### config.mk
export PLATFORM = asap7
export DESIGN_NAME = rr_sel_arbiter
export DESIGN_NICKNAME = d
export VERILOG_FILES = /design/src/rtl/rr_sel_arbiter.sv
export SDC_FILE = /design/constraint.sdc
export NUM_CORES = 1
export LEC_CHECK = 0
export ABC_AREA = 1
export BUFFER_PORTS_ARGS = -buffer_cell BUFx2_ASAP7_75t_R
export CAP_MARGIN = 10
export CORE_MARGIN = 1
export CORE_UTILIZATION = 30
export CORNER = TC
export DETAILED_ROUTE_END_ITERATION = 6
export PLACE_DENSITY = 0.48
export SLEW_MARGIN = 20
export SYNTH_ARGS = -nofsm -noshare
export SYNTH_HDL_FRONTEND = slang
export SYNTH_SLANG_ARGS = --single-unit
### constraint.sdc
# times in ps, capacitances in fF
create_clock -name clk -period 310 [get_ports clk]
set_input_delay 46.5 -clock clk [delete_from_list [all_inputs] [get_ports clk]]
set_output_delay 46.5 -clock clk [all_outputs]
set_load 0.5 [all_outputs]
### src/rtl/rr_sel_arbiter.sv
// Round-robin arbiter feeding the select of a 4:1 channel mux.
// Holds each grant until done, requester drop, or timeout; one idle cycle between grants.
module rr_sel_arbiter #(
  parameter int unsigned TIMEOUT = 8
) (
  input  logic       clk,
  input  logic       rst,
  input  logic [3:0] req,
  input  logic       done,
  output logic [1:0] sel,
  output logic       gnt_valid,
  output logic [3:0] gnt_onehot,
  output logic       timeout_err
);

  localparam int unsigned NCH = 4;
  localparam int unsigned SW  = 2;
  localparam int unsigned CW  = $clog2(TIMEOUT) + 1;

  typedef enum logic [1:0] {
    IDLE    = 2'd0,
    GRANT   = 2'd1,
    RELEASE = 2'd2
  } state_e;

  state_e          state_q, state_d;
  logic [SW-1:0]   ptr_q, ptr_d;
  logic [CW-1:0]   cnt_q, cnt_d;
  logic [SW-1:0]   sel_q, sel_d;
  logic            valid_q, valid_d;
  logic [NCH-1:0]  onehot_q, onehot_d;
  logic            terr_q, terr_d;

  logic            win_found;
  logic [SW-1:0]   win_idx;
  logic [SW-1:0]   cand;
  logic            timeout_hit;
  logic            grant_end;

  // Rotating priority scan: descending loop so the entry closest to ptr wins.
  always_comb begin
    win_found = 1'b0;
    win_idx   = '0;
    cand      = '0;
    for (int i = NCH - 1; i >= 0; i--) begin
      cand = ptr_q + SW'(i);
      if (req[cand]) begin
        win_found = 1'b1;
        win_idx   = cand;
      end
    end
  end

  assign timeout_hit = (cnt_q == CW'(TIMEOUT - 1));
  assign grant_end   = done || !req[sel_q] || timeout_hit;

  // Next-state and registered-output logic; sel holds its value whenever no grant is live.
  always_comb begin
    state_d  = state_q;
    ptr_d    = ptr_q;
    cnt_d    = cnt_q;
    sel_d    = sel_q;
    valid_d  = valid_q;
    onehot_d = onehot_q;
    terr_d   = 1'b0;

    unique case (state_q)
      IDLE, RELEASE: begin
        valid_d  = 1'b0;
        onehot_d = '0;
        state_d  = IDLE;
        if (win_found) begin
          state_d  = GRANT;
          sel_d    = win_idx;
          valid_d  = 1'b1;
          onehot_d = NCH'(1) << win_idx;
          cnt_d    = '0;
        end
      end
      GRANT: begin
        if (grant_end) begin
          state_d  = RELEASE;
          ptr_d    = sel_q + SW'(1);
          valid_d  = 1'b0;
          onehot_d = '0;
          terr_d   = timeout_hit && !done;
        end else begin
          cnt_d = cnt_q + CW'(1);
        end
      end
      default: begin
        state_d  = IDLE;
        valid_d  = 1'b0;
        onehot_d = '0;
      end
    endcase
  end

  always_ff @(posedge clk) begin
    if (rst) begin
      state_q  <= IDLE;
      ptr_q    <= '0;
      cnt_q    <= '0;
      sel_q    <= '0;
      valid_q  <= 1'b0;
      onehot_q <= '0;
      terr_q   <= 1'b0;
    end else begin
      state_q  <= state_d;
      ptr_q    <= ptr_d;
      cnt_q    <= cnt_d;
      sel_q    <= sel_d;
      valid_q  <= valid_d;
      onehot_q <= onehot_d;
      terr_q   <= terr_d;
    end
  end

  assign sel         = sel_q;
  assign gnt_valid   = valid_q;
  assign gnt_onehot  = onehot_q;
  assign timeout_err = terr_q;

endmodule

== Word-level counts from Yosys, hierarchy flattened ==
Index checks and enable logic that the tools add are counted.
Operators by class
  add/subtract/negate cells: 5
  reductions and logical operators: 12
  mux-type cells: 30
  order comparisons: 5
  shift-type cells: 1
  equal/unequal tests: 6
  bitwise gates (word level): 2
Operator list (number)
  two-way mux 4 bit: 4
  one-hot mux 4 bit (2 select lines): 2
  < comparator 2 x 3 -> 1 bit (second input constant): 5
  two-way mux 1 bit: 12
  binary-select mux 1 bit (select 2 bit): 5
  two-way mux 2 bit: 5
  != test 2 bit (second input constant): 3
  adder 2 x 1 -> 2 bit (second input constant): 2
  adder 2 bit (second input constant): 2
  adder 4 x 1 -> 4 bit (second input constant): 1
  == test 4 x 3 -> 1 bit (second input constant): 1
  one-hot mux 2 bit (2 select lines): 1
  AND reduction 2 bit: 2
  << shifter 1 x 2 -> 4 bit (first input constant): 1
  AND reduction 3 bit: 1
  OR reduction 3 bit: 1
  == test 2 x 1 -> 1 bit (second input constant): 1
  == test 2 bit (second input constant): 1
  zero test 1 bit: 2
  zero test 2 bit: 1
  logical OR 1 bit: 2
  NOT 1 bit: 2
  one-hot mux 1 bit (2 select lines): 1
  nonzero test 2 bit: 1
  2 further kinds: 2
Storage, ports and cells
  input port bits: 7
  flip-flop bits (word level): 16
  word-level logic and storage cells: 68
  output and inout port bits: 8

== Logic depth before layout (Yosys ltp) ==
Gate-level depths: netlist (run 1).
  depth in word-level cells: 10
  gate-level depth with buffers: 10
  gate-level depth less buffers: 10

== Worst setup path after synthesis (run 1) ==
OpenSTA, ideal clock, no wires.
  path type: register -> register
  from: register ptr_q[0]
  to: register sel_q[1] (netlist: sel[1])
  cell stages (with the launch flop): 9
  setup time: 20.2 ps
  path slack: 43.7 ps
  arrival: 246.1 ps
  path through: DFFHQNx1 > INVx2 > NAND2x1 > NAND2x1 > NAND2x1 > OAI21x1 > INVx3 > OA21x2 > OA21x2
Between the ends
  word-level cells in the longest chain between the ends: 8
  elaborated cells on any way between the ends: 20
  those cells by class: add/sub (3); mux (16); reduce/logical (1)
RTL lines
  from (decl): RTL line 27  | logic [SW-1:0] ptr_q, ptr_d;
  from (signal assigned): RTL line 110  | ptr_q <= ptr_d;
  adder 2 bit: RTL line 46  | cand = ptr_q + SW'(i);
  binary-select mux 1 bit (select 2 bit): RTL line 47  | if (req[cand]) begin
  two-way mux 1 bit (implied by the code): RTL line 47
  two-way mux 1 bit (4 in series): RTL line 47
  AND reduction 2 bit (no source line)
  to (signal assigned): RTL line 112  | sel_q <= sel_d;
  to (decl): RTL line 29  | logic [SW-1:0] sel_q, sel_d;
Several ways; a longest one is shown, not always the timed one. The select of a mux whose other input is x is not followed.
A chain may end at the register's enable or synchronous reset.

== Worst setup path after layout (run 1) ==
  from: register ptr_q[0]
  to: register onehot_q[1] (netlist: gnt_onehot[1])
Between the ends
  word-level cells in the longest chain between the ends: 10
  elaborated cells on any way between the ends: 22
  those cells by class: add/sub (3); shift (1); mux (18)
RTL lines
  adder 2 bit: RTL line 46
  binary-select mux 1 bit (select 2 bit): RTL line 47
  two-way mux 1 bit (implied by the code): RTL line 47
  two-way mux 2 bit (4 in series): RTL line 47
  << shifter 1 x 2 -> 4 bit: RTL line 76  | onehot_d = NCH'(1) << win_idx;
  two-way mux 4 bit (*): RTL line 72  | if (win_found) begin
  one-hot mux 4 bit (2 select lines) (*): RTL line 67  | unique case (state_q)
  to (signal assigned): RTL line 114  | onehot_q <= onehot_d;
  to (decl): RTL line 31  | logic [NCH-1:0] onehot_q, onehot_d;
Every way passes the cells marked *; elsewhere a longest branch is shown, timed or not. The select of a mux whose other input is x is not followed.

==> metrics.md, run 1 <==
| Metric | Value |
|---|---|
| Syn_area_per_cell | `around 0.12 sq um` |
| Worst Path Buf+Inv | `2` |
| Main synth FF type | `DFFHQNx1` |
| Worst path slowest cell | `DFFHQNx1` |
| Final net count | `between 150 and 200` |
| Cts bufs inserted | `3` |
| Critical path's top delay family | `simple AND/OR/NAND/NOR gates` |
| Post-Synthesis Cells | `~140` |
| Final setup TNS | `0 ps` |
| Post-synthesis async set-or-reset flop share | `0` |
| Critical Path End Type | `flop` |
| Antenna-violating nets left | `0` |
| Count leader, synth | `INVx1` |
| DP Worst Slack | `between 20 and 30 ps` |
| M4 GRT Util | `0.0110` |
| Clk Latency, worst-skew pair | `about 45 ps` |
| Maximum fanout along the worst path | `5` |
| Core area | `~54 sq um` |
| Placed Area | `between 15 and 20 sq um` |
| Routed length on M4 | `roughly 9 microns` |
| Synth warn | `1` |
| RSZ-0062 raised after global routing | `false` |
| Vias in the first global route | `~1,100` |
| Detailed-route wire length | `279 microns` |
| Die W | `~9.5 microns` |
| Synthesized area | `between 15 and 20 sq um` |
| Clock root buffer | `BUFx2` |
| Fill cells | `293` |
| PostCTS Resize Cnt | `0` |
| Tot GR Track Use | `0.0420` |
| H-tree depth | `1` |
| # hold bufs at CTS | `0` |
| Synth area leaders | `DFFHQNx1 26%, AOI21x1 12%, NAND2x1 9.3%` |
| Final period utilization | `0.914` |
| Rows | `27` |
| Final critical-path required period | `283 ps` |
| Max Freq | `between 3000 and 4000 MHz` |
| Startpoint types | `flop` |
| Largest net degree at the start of global routing | `11` |
| Clock Sink Count | `15` |
| Slew Limit Fails | `0` |
| DIE AREA | `roughly 90 sq um` |
| Final setup viols | `0` |
| Number of placed cells counting well taps | `between 200 and 250` |
| Peak supply drop | `a little over 2000 uV` |
| Top Ports | `15` |
| Placer Congestion | `~0.49` |
| Via count | `1,107` |
| Final hold violation count | `0` |
| Starting density of the core | `0.312` |
| Worst EP arrival | `about 310 ps` |
| Clock Path Buffers | `2` |
| Min-Delay Path Class | `input pin to flop` |
| DRT Pass-1 Iters | `2` |
| Busiest grt layer | `M3` |
| Die H | `between 9 and 10 microns` |
| Area Growth Syn to Fin | `16.7%` |
| ANT cells | `0` |
| Synth top area share | `0.258` |
| Share of layout cells above drive strength 1 | `0.333` |
| Max-Slew Margin vs Limit | `0.766` |
| Crit-path cells | `INVx2, NAND2x1, AOI21x1, NOR2x1, OAI21x1, NOR2x2, INVx2, AOI21x1, NAND2x1, AOI21x1` |
| Max Cap Violations | `0` |
| WL per Instance | `around 1.3 microns` |
| Slew of the pin with the lowest slew margin | `75.0 ps` |
| HPWL Detailed | `roughly 240 microns` |
| Cell taking the most area after synthesis | `DFFHQNx1` |
| Top post-synthesis cells by count | `21 x INVx1, 18 x NAND2x1, 17 x AOI21x1, 15 x DFFHQNx1, 12 x NOR2x1` |
| Pleak | `between 0.015 and 0.02 uW` |
| Wire length of the first global-routing pass | `between 400 and 500 microns` |
| Port Buffers | `14` |
| DRC Markers | `0` |
| Outcome | `complete, no violations` |
| Clock transition at path regs | `between 30 and 40 ps` |
| DR vias/cell | `~5.2` |
| Seq/Total Area, Yosys | `0.258` |
| GR Util M3 | `0.0915` |
| M3 WL | `between 100 and 150 microns` |
| CP max stage delay | `71 ps` |
| Unique masters post-synth | `24` |
| Flop and latch count out of synthesis | `15` |
| Gr ovfl total | `0` |
| CTS tree | `built` |
| Wire length on M2 | `~110 microns` |
| Syn nets | `roughly 150` |
| Layout Skew | `4.51 ps` |
| M2 Usage GRT | `0.0843` |
| PD cells | `~12,000 nW/um^2` |
| Critical path type | `flop to flop` |
| DRT iter0 DRCs | `18` |
| Critical path's most frequent cell | `AOI21x1` |
| CP required | `around 340 ps` |
| Worst Setup Slack, final | `26.8 ps` |
| Post-CTS Repair Setup Buffers | `0` |
| Design Area, Final | `a little under 20 sq um` |
| Non-Filler Instances | `213` |
[placed cells by master, fill, tap and decap left out, drive strengths merged]
cell    count
XNOR2       2
NAND2      22
AND2        8
INV        26
AO21        8
NOR2       17
BUF        20
DFFHQN     15
XOR2        2
NAND3       7
AOI21      17
AND3        2
OA21        6
OAI21       7
[kinds of logic after synthesis]
kind of cell | share of synthesized area
compound gates | 0.244
flops | 0.258
buf+inv | 0.0973
simple gates | 0.362
xor+xnor | 0.0388
[flip-flops by register name (all words and copies together) (netlist names)]
name and flops:
state_q 2, gnt_onehot 4, ptr_q 2, sel 2, cnt_q 4, timeout_err 1
[worst min-delay path, stage by stage]
cell	delay, ps
BUFx2	15
INVx1	7
AND3x1	14
[layout make-up]
type | count | area, sq um | share of cell area
multi-input combinational | 98 | 10.9 | 0.552
tap | 54 | 1.57 | 0.0797
clock buffer | 4 | 0.423 | 0.0214
timing repair buffer | 16 | 1.25 | 0.0635
sequential | 15 | 4.37 | 0.221
inverter | 26 | 1.22 | 0.0620
[worst paths after layout]
check | start | endpoint | slack, ps | cells past startpoint
setup reg to reg | ptr_q[0] | gnt_onehot[1] | 27 | 10
setup / recovery | ptr_q[0] | gnt_onehot[1] | 27 | 10
hold reg to reg | ptr_q[0] | ptr_q[0] | 62 | 1
hold / removal | done | timeout_err | 19 | 3
[where the power goes]
part / switching (uW) / total, uW / leakage, uW / internal [uW]
Sequential: 6.74 / 75.4 / 0.00334 / 68.7
Clock: 19.7 / 43.1 / 0.000512 / 23.4
Combinational: 66.0 / 109 / 0.0115 / 43.3
Total: 92.4 / 228 / 0.0153 / 135
[metrics by stage]
step | hold WS (ps) | power [uW] | util
floorplan | 53.7 | 174 | -
global placement | 62.5 | 188 | 0.356
detailed placement | 63.0 | 188 | 0.356
CTS | 19.1 | 230 | 0.364
global route | 17.3 | 237 | 0.364
finish | 19.3 | 228 | 0.364
[per-layer routing]
layer,part of all wire,vias up
M5,0.039,0
M4,0.032,14
M3,0.52,28
M6,0,0
M7,0,-
M1,-,475
M2,0.40,590
No activity file was read; power rests on OpenSTA's default activity.
==> run 2, diff against run 1 <==
--- a/config.mk
+++ b/config.mk
@@ -9,10 +9,10 @@
 export BUFFER_PORTS_ARGS = -buffer_cell BUFx2_ASAP7_75t_R
 export CAP_MARGIN = 10
 export CORE_MARGIN = 1
-export CORE_UTILIZATION = 30
+export CORE_UTILIZATION = 40
 export CORNER = TC
 export DETAILED_ROUTE_END_ITERATION = 6
-export PLACE_DENSITY = 0.48
+export PLACE_DENSITY = 0.59
 export SLEW_MARGIN = 20
 export SYNTH_ARGS = -nofsm -noshare
 export SYNTH_HDL_FRONTEND = slang
==> metrics.md, run 2 (same netlist as run 1, synthesis figures left out) <==
| Metric | Value |
|---|---|
| Outcome | `complete, no violations (unchanged)` |
| Wire length of the first global-routing pass | `446 microns (was 480 microns)` |
| Wire length on M2 | `102 microns (was 111 microns)` |
| DR vias/cell | `5.36 (was 5.20)` |
| Die H | `8.51 microns (was 9.51 microns)` |
| Max-Slew Margin vs Limit | `0.760 (was 0.766)` |
| Most common cell after layout, fill and taps aside | `INVx1 (unchanged)` |
| Worst path slowest cell | `DFFHQNx1 (unchanged)` |
| Routed length on M4 | `8 microns (was 9 microns)` |
| DP Worst Slack | `34.6 ps (was 29.7 ps)` |
| Worst Setup Slack, final | `32.9 ps (was 26.8 ps)` |
| Area Growth Syn to Fin | `15.9% (was 16.7%)` |
| Port Buffers | `14 (unchanged)` |
| Starting density of the core | `0.424 (was 0.312)` |
| Fill cells | `225 (was 293)` |
| RSZ-0062 raised after global routing | `false (unchanged)` |
| Clock Sink Count | `15 (unchanged)` |
| Clock root buffer | `BUFx2 (unchanged)` |
| Final net count | `168 (was 167)` |
| Number of placed cells counting well taps | `202 (was 209)` |
| Min-Delay Path Class | `input pin to flop (unchanged)` |
| Final period utilization | `0.894 (was 0.914)` |
| Clock Path Buffers | `2 (unchanged)` |
| Critical path type | `flop to flop (unchanged)` |
| DRC Markers | `0 (unchanged)` |
| Final critical-path required period | `277 ps (was 283 ps)` |
| Sequential Power Share | `0.330 (was 0.331)` |
| DIE AREA | `72.3 sq um (was 90.5 sq um)` |
| Design Area, Final | `19.6 sq um (was 19.8 sq um)` |
| Final hold violation count | `0 (unchanged)` |
| Non-Filler Instances | `206 (was 213)` |
| PD cells | `11,600 nW/um^2 (was 11,500 nW/um^2)` |
| # hold bufs at CTS | `0 (unchanged)` |
| Final setup TNS | `0 ps (unchanged)` |
| Critical path's most frequent cell | `AOI21x1 (unchanged)` |
| WL per Instance | `1.30 microns (was 1.31 microns)` |
| Vias in the first global route | `1,056 (was 1,084)` |
| Maximum fanout along the worst path | `5 (unchanged)` |
| Comb pwr share | `0.482 (was 0.480)` |
| Reg2reg end | `gnt_onehot[3] (was gnt_onehot[1])` |
| CP max stage delay | `68 ps (was 71 ps)` |
| PostCTS Resize Cnt | `0 (unchanged)` |
| R2R setup slack | `33 ps (was 27 ps)` |
| Die W | `8.51 microns (was 9.51 microns)` |
| CP required | `340 ps (about the same)` |
| DRT iter0 DRCs | `7 (was 18)` |
| Peak supply drop | `2820 uV (was 2080 uV)` |
| Max Cap Violations | `0 (unchanged)` |
| Share of layout cells above drive strength 1 | `0.338 (was 0.333)` |
| Final setup viols | `0 (unchanged)` |
| Pleak | `0.0155 uW (was 0.0153 uW)` |
| Slew Limit Fails | `0 (unchanged)` |
| Clock power frac | `0.187 (was 0.189)` |
| CTS tree | `built (unchanged)` |
| Layout Skew | `3.63 ps (was 4.51 ps)` |
| Sw power | `91.7 uW (was 92.4 uW)` |
| Largest net degree at the start of global routing | `11 (unchanged)` |
| Startpoint types | `flop (unchanged)` |
| Gr ovfl total | `0 (unchanged)` |
| Rows | `23 (was 27)` |
| Clock transition at path regs | `29 ps (was 31 ps)` |
| Antenna-violating nets left | `0 (unchanged)` |
| Worst Hold Path EP | `timeout_err (unchanged)` |
| Via count | `1,104 (was 1,107)` |
| Crit-path cells | `INVx2, NAND2x1, AOI21x1, NOR2x1, OAI21x1, NOR2x2, INVx2, AOI21x1, NAND2x1, AOI21x1 (unchanged)` |
| Placer Congestion | `0.513 (was 0.489)` |
| Clk Latency, worst-skew pair | `44 ps (was 45 ps)` |
| H-tree depth | `1 (unchanged)` |
| Worst Hold Depth | `3 (unchanged)` |
| Worst reg-to-reg path cell count | `10 (unchanged)` |
| Critical Path End Type | `flop (unchanged)` |
| Post-CTS Repair Setup Buffers | `0 (unchanged)` |
| Worst EP arrival | `307 ps (was 313 ps)` |
| Tot GR Track Use | `0.0498 (was 0.0420)` |
| Min-delay src | `done (unchanged)` |
| Switching share of power | `0.402 (was 0.405)` |
| Detailed-route wire length | `268 microns (was 279 microns)` |
| ANT cells | `0 (unchanged)` |
| DRT Pass-1 Iters | `3 (was 2)` |
| Placed Area | `19.2 sq um (was 19.3 sq um)` |
| Most frequent cells in the layout | `21 x INVx1, 18 x NAND2x1, 17 x AOI21x1, 17 x BUFx2, 15 x DFFHQNx1 (unchanged)` |
| Max Freq | `3610 MHz (was 3530 MHz)` |
| Cts bufs inserted | `3 (unchanged)` |
| Core area | `39.9 sq um (was 54.3 sq um)` |
| Int Power | `136 uW (was 135 uW)` |
| HPWL Detailed | `230 microns (was 240 microns)` |
| Slew of the pin with the lowest slew margin | `76.9 ps (was 75.0 ps)` |
| Top Ports | `15 (unchanged)` |
| RR Startpoint | `ptr_q[0] (unchanged)` |
| M3 WL | `141 microns (was 146 microns)` |
run 2: cell types whose count changed in the layout (fill, tap and decap cells not counted), sizes merged:
| cell | before | now |
|---|---|---|
| BUF | 20 | 21 |
run 2: worst max-delay path, delay by kind of cell (launching register included):
family | cells | cell delay [ps]
buffers and inverters | 2 | 33
AND/OR/NAND/NOR | 4 | 83
AO/OA/AOI/OAI | 4 | 76
flip-flops | 1 | 68
run 2: worst max-delay path by stage:
stage                     startpoint            end  slack (ps)  cells past startpoint
after floorplan             ptr_q[0]         sel[1]          44                      8
after global placement      ptr_q[0]  gnt_onehot[1]          36                     10
after detailed placement    ptr_q[0]  gnt_onehot[1]          35                     10
after CTS                   ptr_q[0]  gnt_onehot[1]          30                     10
after global routing        ptr_q[0]  gnt_onehot[3]          15                     10
final                       ptr_q[0]  gnt_onehot[3]          33                     10
run 2: power by group through the flow:
stage          Combinational (uW)  Sequential (uW)  Clock [uW]
6_report                      110             75.3        42.7
4_1_cts                       111             75.4        43.4
5_1_grt                       116             75.9        44.8
3_3_place_gp                  110             77.9           0
2_1_floorplan                98.1             76.0           0
3_5_place_dp                  111             78.0           0
run 2: area by class of cell:
class | count | area [sq um] | share of cell area
Multi-Input combinational cell | 98 | 10.9 | 0.556
Sequential cell | 15 | 4.37 | 0.223
Timing Repair Buffer | 17 | 1.34 | 0.0684
Tap cell | 46 | 1.34 | 0.0684
Inverter | 26 | 1.22 | 0.0625
Clock buffer | 4 | 0.423 | 0.0216
run 2: through the flow:
step	util	hold WS (ps)	power, uW
after global placement	0.481	70.1	188
after floorplan	-	53.7	174
final	0.491	22.0	228
after global routing	0.491	21.0	237
after detailed placement	0.481	70.2	189
after CTS	0.491	20.4	230
run 2: layer usage:
layer	vias to the layer above	part of all wire	track usage
M1	476	-	-
M2	582	0.38	0.0978
M3	30	0.53	0.109
M4	16	0.030	0.0107
M5	0	0.060	0.0231
M6	0	0	0
M7	-	0	0
==> run 3, diff against run 2 <==
--- a/config.mk
+++ b/config.mk
@@ -12,7 +12,9 @@
 export CORE_UTILIZATION = 40
 export CORNER = TC
 export DETAILED_ROUTE_END_ITERATION = 6
+export MAX_ROUTING_LAYER = M5
 export PLACE_DENSITY = 0.59
+export RECOVER_POWER = 25
 export SLEW_MARGIN = 20
 export SYNTH_ARGS = -nofsm -noshare
 export SYNTH_HDL_FRONTEND = slang
==> metrics.md, run 3 (same netlist as run 1, synthesis figures left out) <==
| Metric | Value |
|---|---|
| Outcome | `complete, no violations (unchanged)` |
| Area Growth Syn to Fin | `15.9% (unchanged)` |
| RR Startpoint | `ptr_q[0] (unchanged)` |
| Routed length on M4 | `7 microns (was 8 microns)` |
| Gr ovfl total | `0 (unchanged)` |
| Critical path's most frequent cell | `AOI21x1 (unchanged)` |
| Pleak | `0.0155 uW (unchanged)` |
| Final critical-path required period | `277 ps (about the same)` |
| Core area | `39.9 sq um (unchanged)` |
| Vias in the first global route | `1,055 (was 1,056)` |
| Final core occ | `0.491 (unchanged)` |
| Final setup TNS | `0 ps (unchanged)` |
| Max Cap Violations | `0 (unchanged)` |
| Worst Hold Path EP | `timeout_err (unchanged)` |
| Port Buffers | `14 (unchanged)` |
| Max Freq | `3610 MHz (about the same)` |
| Layout Skew | `4.30 ps (was 3.63 ps)` |
| H-tree depth | `1 (unchanged)` |
| Final setup viols | `0 (unchanged)` |
| Wire length on M2 | `97 microns (was 102 microns)` |
| Wire length of the first global-routing pass | `438 microns (was 446 microns)` |
| Final hold violation count | `0 (unchanged)` |
| Maximum fanout along the worst path | `5 (unchanged)` |
| DRT iter0 DRCs | `3 (was 7)` |
| Clock root buffer | `BUFx2 (unchanged)` |
| Antenna-violating nets left | `0 (unchanged)` |
| Via count | `1,076 (was 1,104)` |
| RSZ-0062 raised after global routing | `false (unchanged)` |
| Peak supply drop | `2980 uV (was 2820 uV)` |
| WL per Instance | `1.26 microns (was 1.30 microns)` |
| Final net count | `168 (unchanged)` |
| Rows | `23 (unchanged)` |
| Min-delay src | `done (unchanged)` |
| Largest net degree at the start of global routing | `11 (unchanged)` |
| Tot GR Track Use | `0.0636 (was 0.0498)` |
| Top Layer Used | `M5 (unchanged)` |
| Worst Hold Depth | `3 (unchanged)` |
| Detailed-route wire length | `259 microns (was 268 microns)` |
| Worst reg-to-reg path cell count | `10 (unchanged)` |
| M3 WL | `136 microns (was 141 microns)` |
| Clk Latency, worst-skew pair | `44 ps (about the same)` |
| Hold_ws | `21.3 ps (was 22.0 ps)` |
| Clock Sink Count | `15 (unchanged)` |
| Top Ports | `15 (unchanged)` |
| Share of layout cells above drive strength 1 | `0.338 (unchanged)` |
| Clock Path Buffers | `2 (unchanged)` |
| # hold bufs at CTS | `0 (unchanged)` |
| Critical Path End Type | `flop (unchanged)` |
| Post-CTS Repair Setup Buffers | `0 (unchanged)` |
| DRT Pass-1 Iters | `2 (was 3)` |
| Critical path type | `flop to flop (unchanged)` |
| PD cells | `11,600 nW/um^2 (about the same)` |
| Min-Delay Path Class | `input pin to flop (unchanged)` |
| Most frequent cells in the layout | `21 x INVx1, 18 x NAND2x1, 17 x AOI21x1, 17 x BUFx2, 15 x DFFHQNx1 (unchanged)` |
| Crit-path cells | `INVx2, NAND2x1, AOI21x1, NOR2x1, OAI21x1, NOR2x2, INVx2, AOI21x1, NAND2x1, AOI21x1 (unchanged)` |
| Non-Filler Instances | `206 (unchanged)` |
| CP required | `339 ps (was 340 ps)` |
| DIE AREA | `72.3 sq um (unchanged)` |
| Cts bufs inserted | `3 (unchanged)` |
| Die W | `8.51 microns (unchanged)` |
| HPWL Detailed | `228 microns (was 230 microns)` |
| Reg2reg end | `gnt_onehot[3] (unchanged)` |
| Fill cells | `230 (was 225)` |
| DR vias/cell | `5.22 (was 5.36)` |
| Starting density of the core | `0.424 (unchanged)` |
| Final period utilization | `0.894 (about the same)` |
| Startpoint types | `flop (unchanged)` |
| Clock transition at path regs | `30 ps (was 29 ps)` |
| Max-Slew Margin vs Limit | `0.758 (was 0.760)` |
| Placer Congestion | `0.572 (was 0.513)` |
| Slew Limit Fails | `0 (unchanged)` |
| Die H | `8.51 microns (unchanged)` |
| CTS tree | `built (unchanged)` |
| ANT cells | `0 (unchanged)` |
| CP max stage delay | `69 ps (was 68 ps)` |
| Most common cell after layout, fill and taps aside | `INVx1 (unchanged)` |
| PostCTS Resize Cnt | `0 (unchanged)` |
| R2R setup slack | `33 ps (about the same)` |
| DRC Markers | `0 (unchanged)` |
| Slew of the pin with the lowest slew margin | `77.3 ps (was 76.9 ps)` |
| Worst EP arrival | `307 ps (about the same)` |
| Worst path slowest cell | `DFFHQNx1 (unchanged)` |
| Number of placed cells counting well taps | `202 (unchanged)` |
run 3: where the power goes:
| group | leakage [uW] | internal (uW) | switching (uW) | total (uW) |
|---|---|---|---|---|
| combinational | 0.0116 | 44.1 | 65.4 | 109 |
| sequential | 0.00334 | 68.7 | 6.62 | 75.3 |
| clock | 0.000512 | 23.4 | 19.1 | 42.6 |
| total | 0.0155 | 136 | 91.1 | 227 |
run 3: worst max-delay path, delay by kind of cell (launching register included):
kind / cells / cell delay, ps
simple gates: 4 / 83
buf+inv: 2 / 33
compound gates: 4 / 75
flops: 1 / 69
run 3: metrics by stage:
| step | area (sq um) | power [uW] | worst slack (ps) |
|---|---|---|---|
| 5_1_grt | 19.6 | 236 | 17.5 |
| 2_1_floorplan | 16.9 | 174 | 43.7 |
| 6_report | 19.6 | 227 | 32.8 |
| 3_5_place_dp | 19.2 | 188 | 34.6 |
| 4_1_cts | 19.6 | 230 | 29.5 |
| 3_3_place_gp | 19.2 | 188 | 35.8 |
run 3: layout make-up:
type	instances	area (sq um)	area share
tap	46	1.34	0.0684
sequential	15	4.37	0.223
clock buffer	4	0.423	0.0216
multi-input combinational	98	10.9	0.556
timing repair buffer	17	1.34	0.0684
inverter	26	1.22	0.0625
run 3: worst max path at each step:
stage	slack [ps]	endpoint	from	depth (start not counted)
after floorplan	44	sel[1]	ptr_q[0]	8
after global placement	36	gnt_onehot[1]	ptr_q[0]	10
after detailed placement	35	gnt_onehot[1]	ptr_q[0]	10
after CTS	29	gnt_onehot[3]	ptr_q[0]	10
after global routing	17	gnt_onehot[3]	ptr_q[0]	10
final	33	gnt_onehot[3]	ptr_q[0]	10
run 3: metal layers:
| metal | global-route usage | vias to the layer above |
|---|---|---|
| M4 | 0.0101 | 15 |
| M5 | 0.0250 | 0 |
| M2 | 0.0952 | 556 |
| M6 | - | 0 |
| M1 | - | 476 |
| M3 | 0.106 | 29 |
| M7 | - | - |
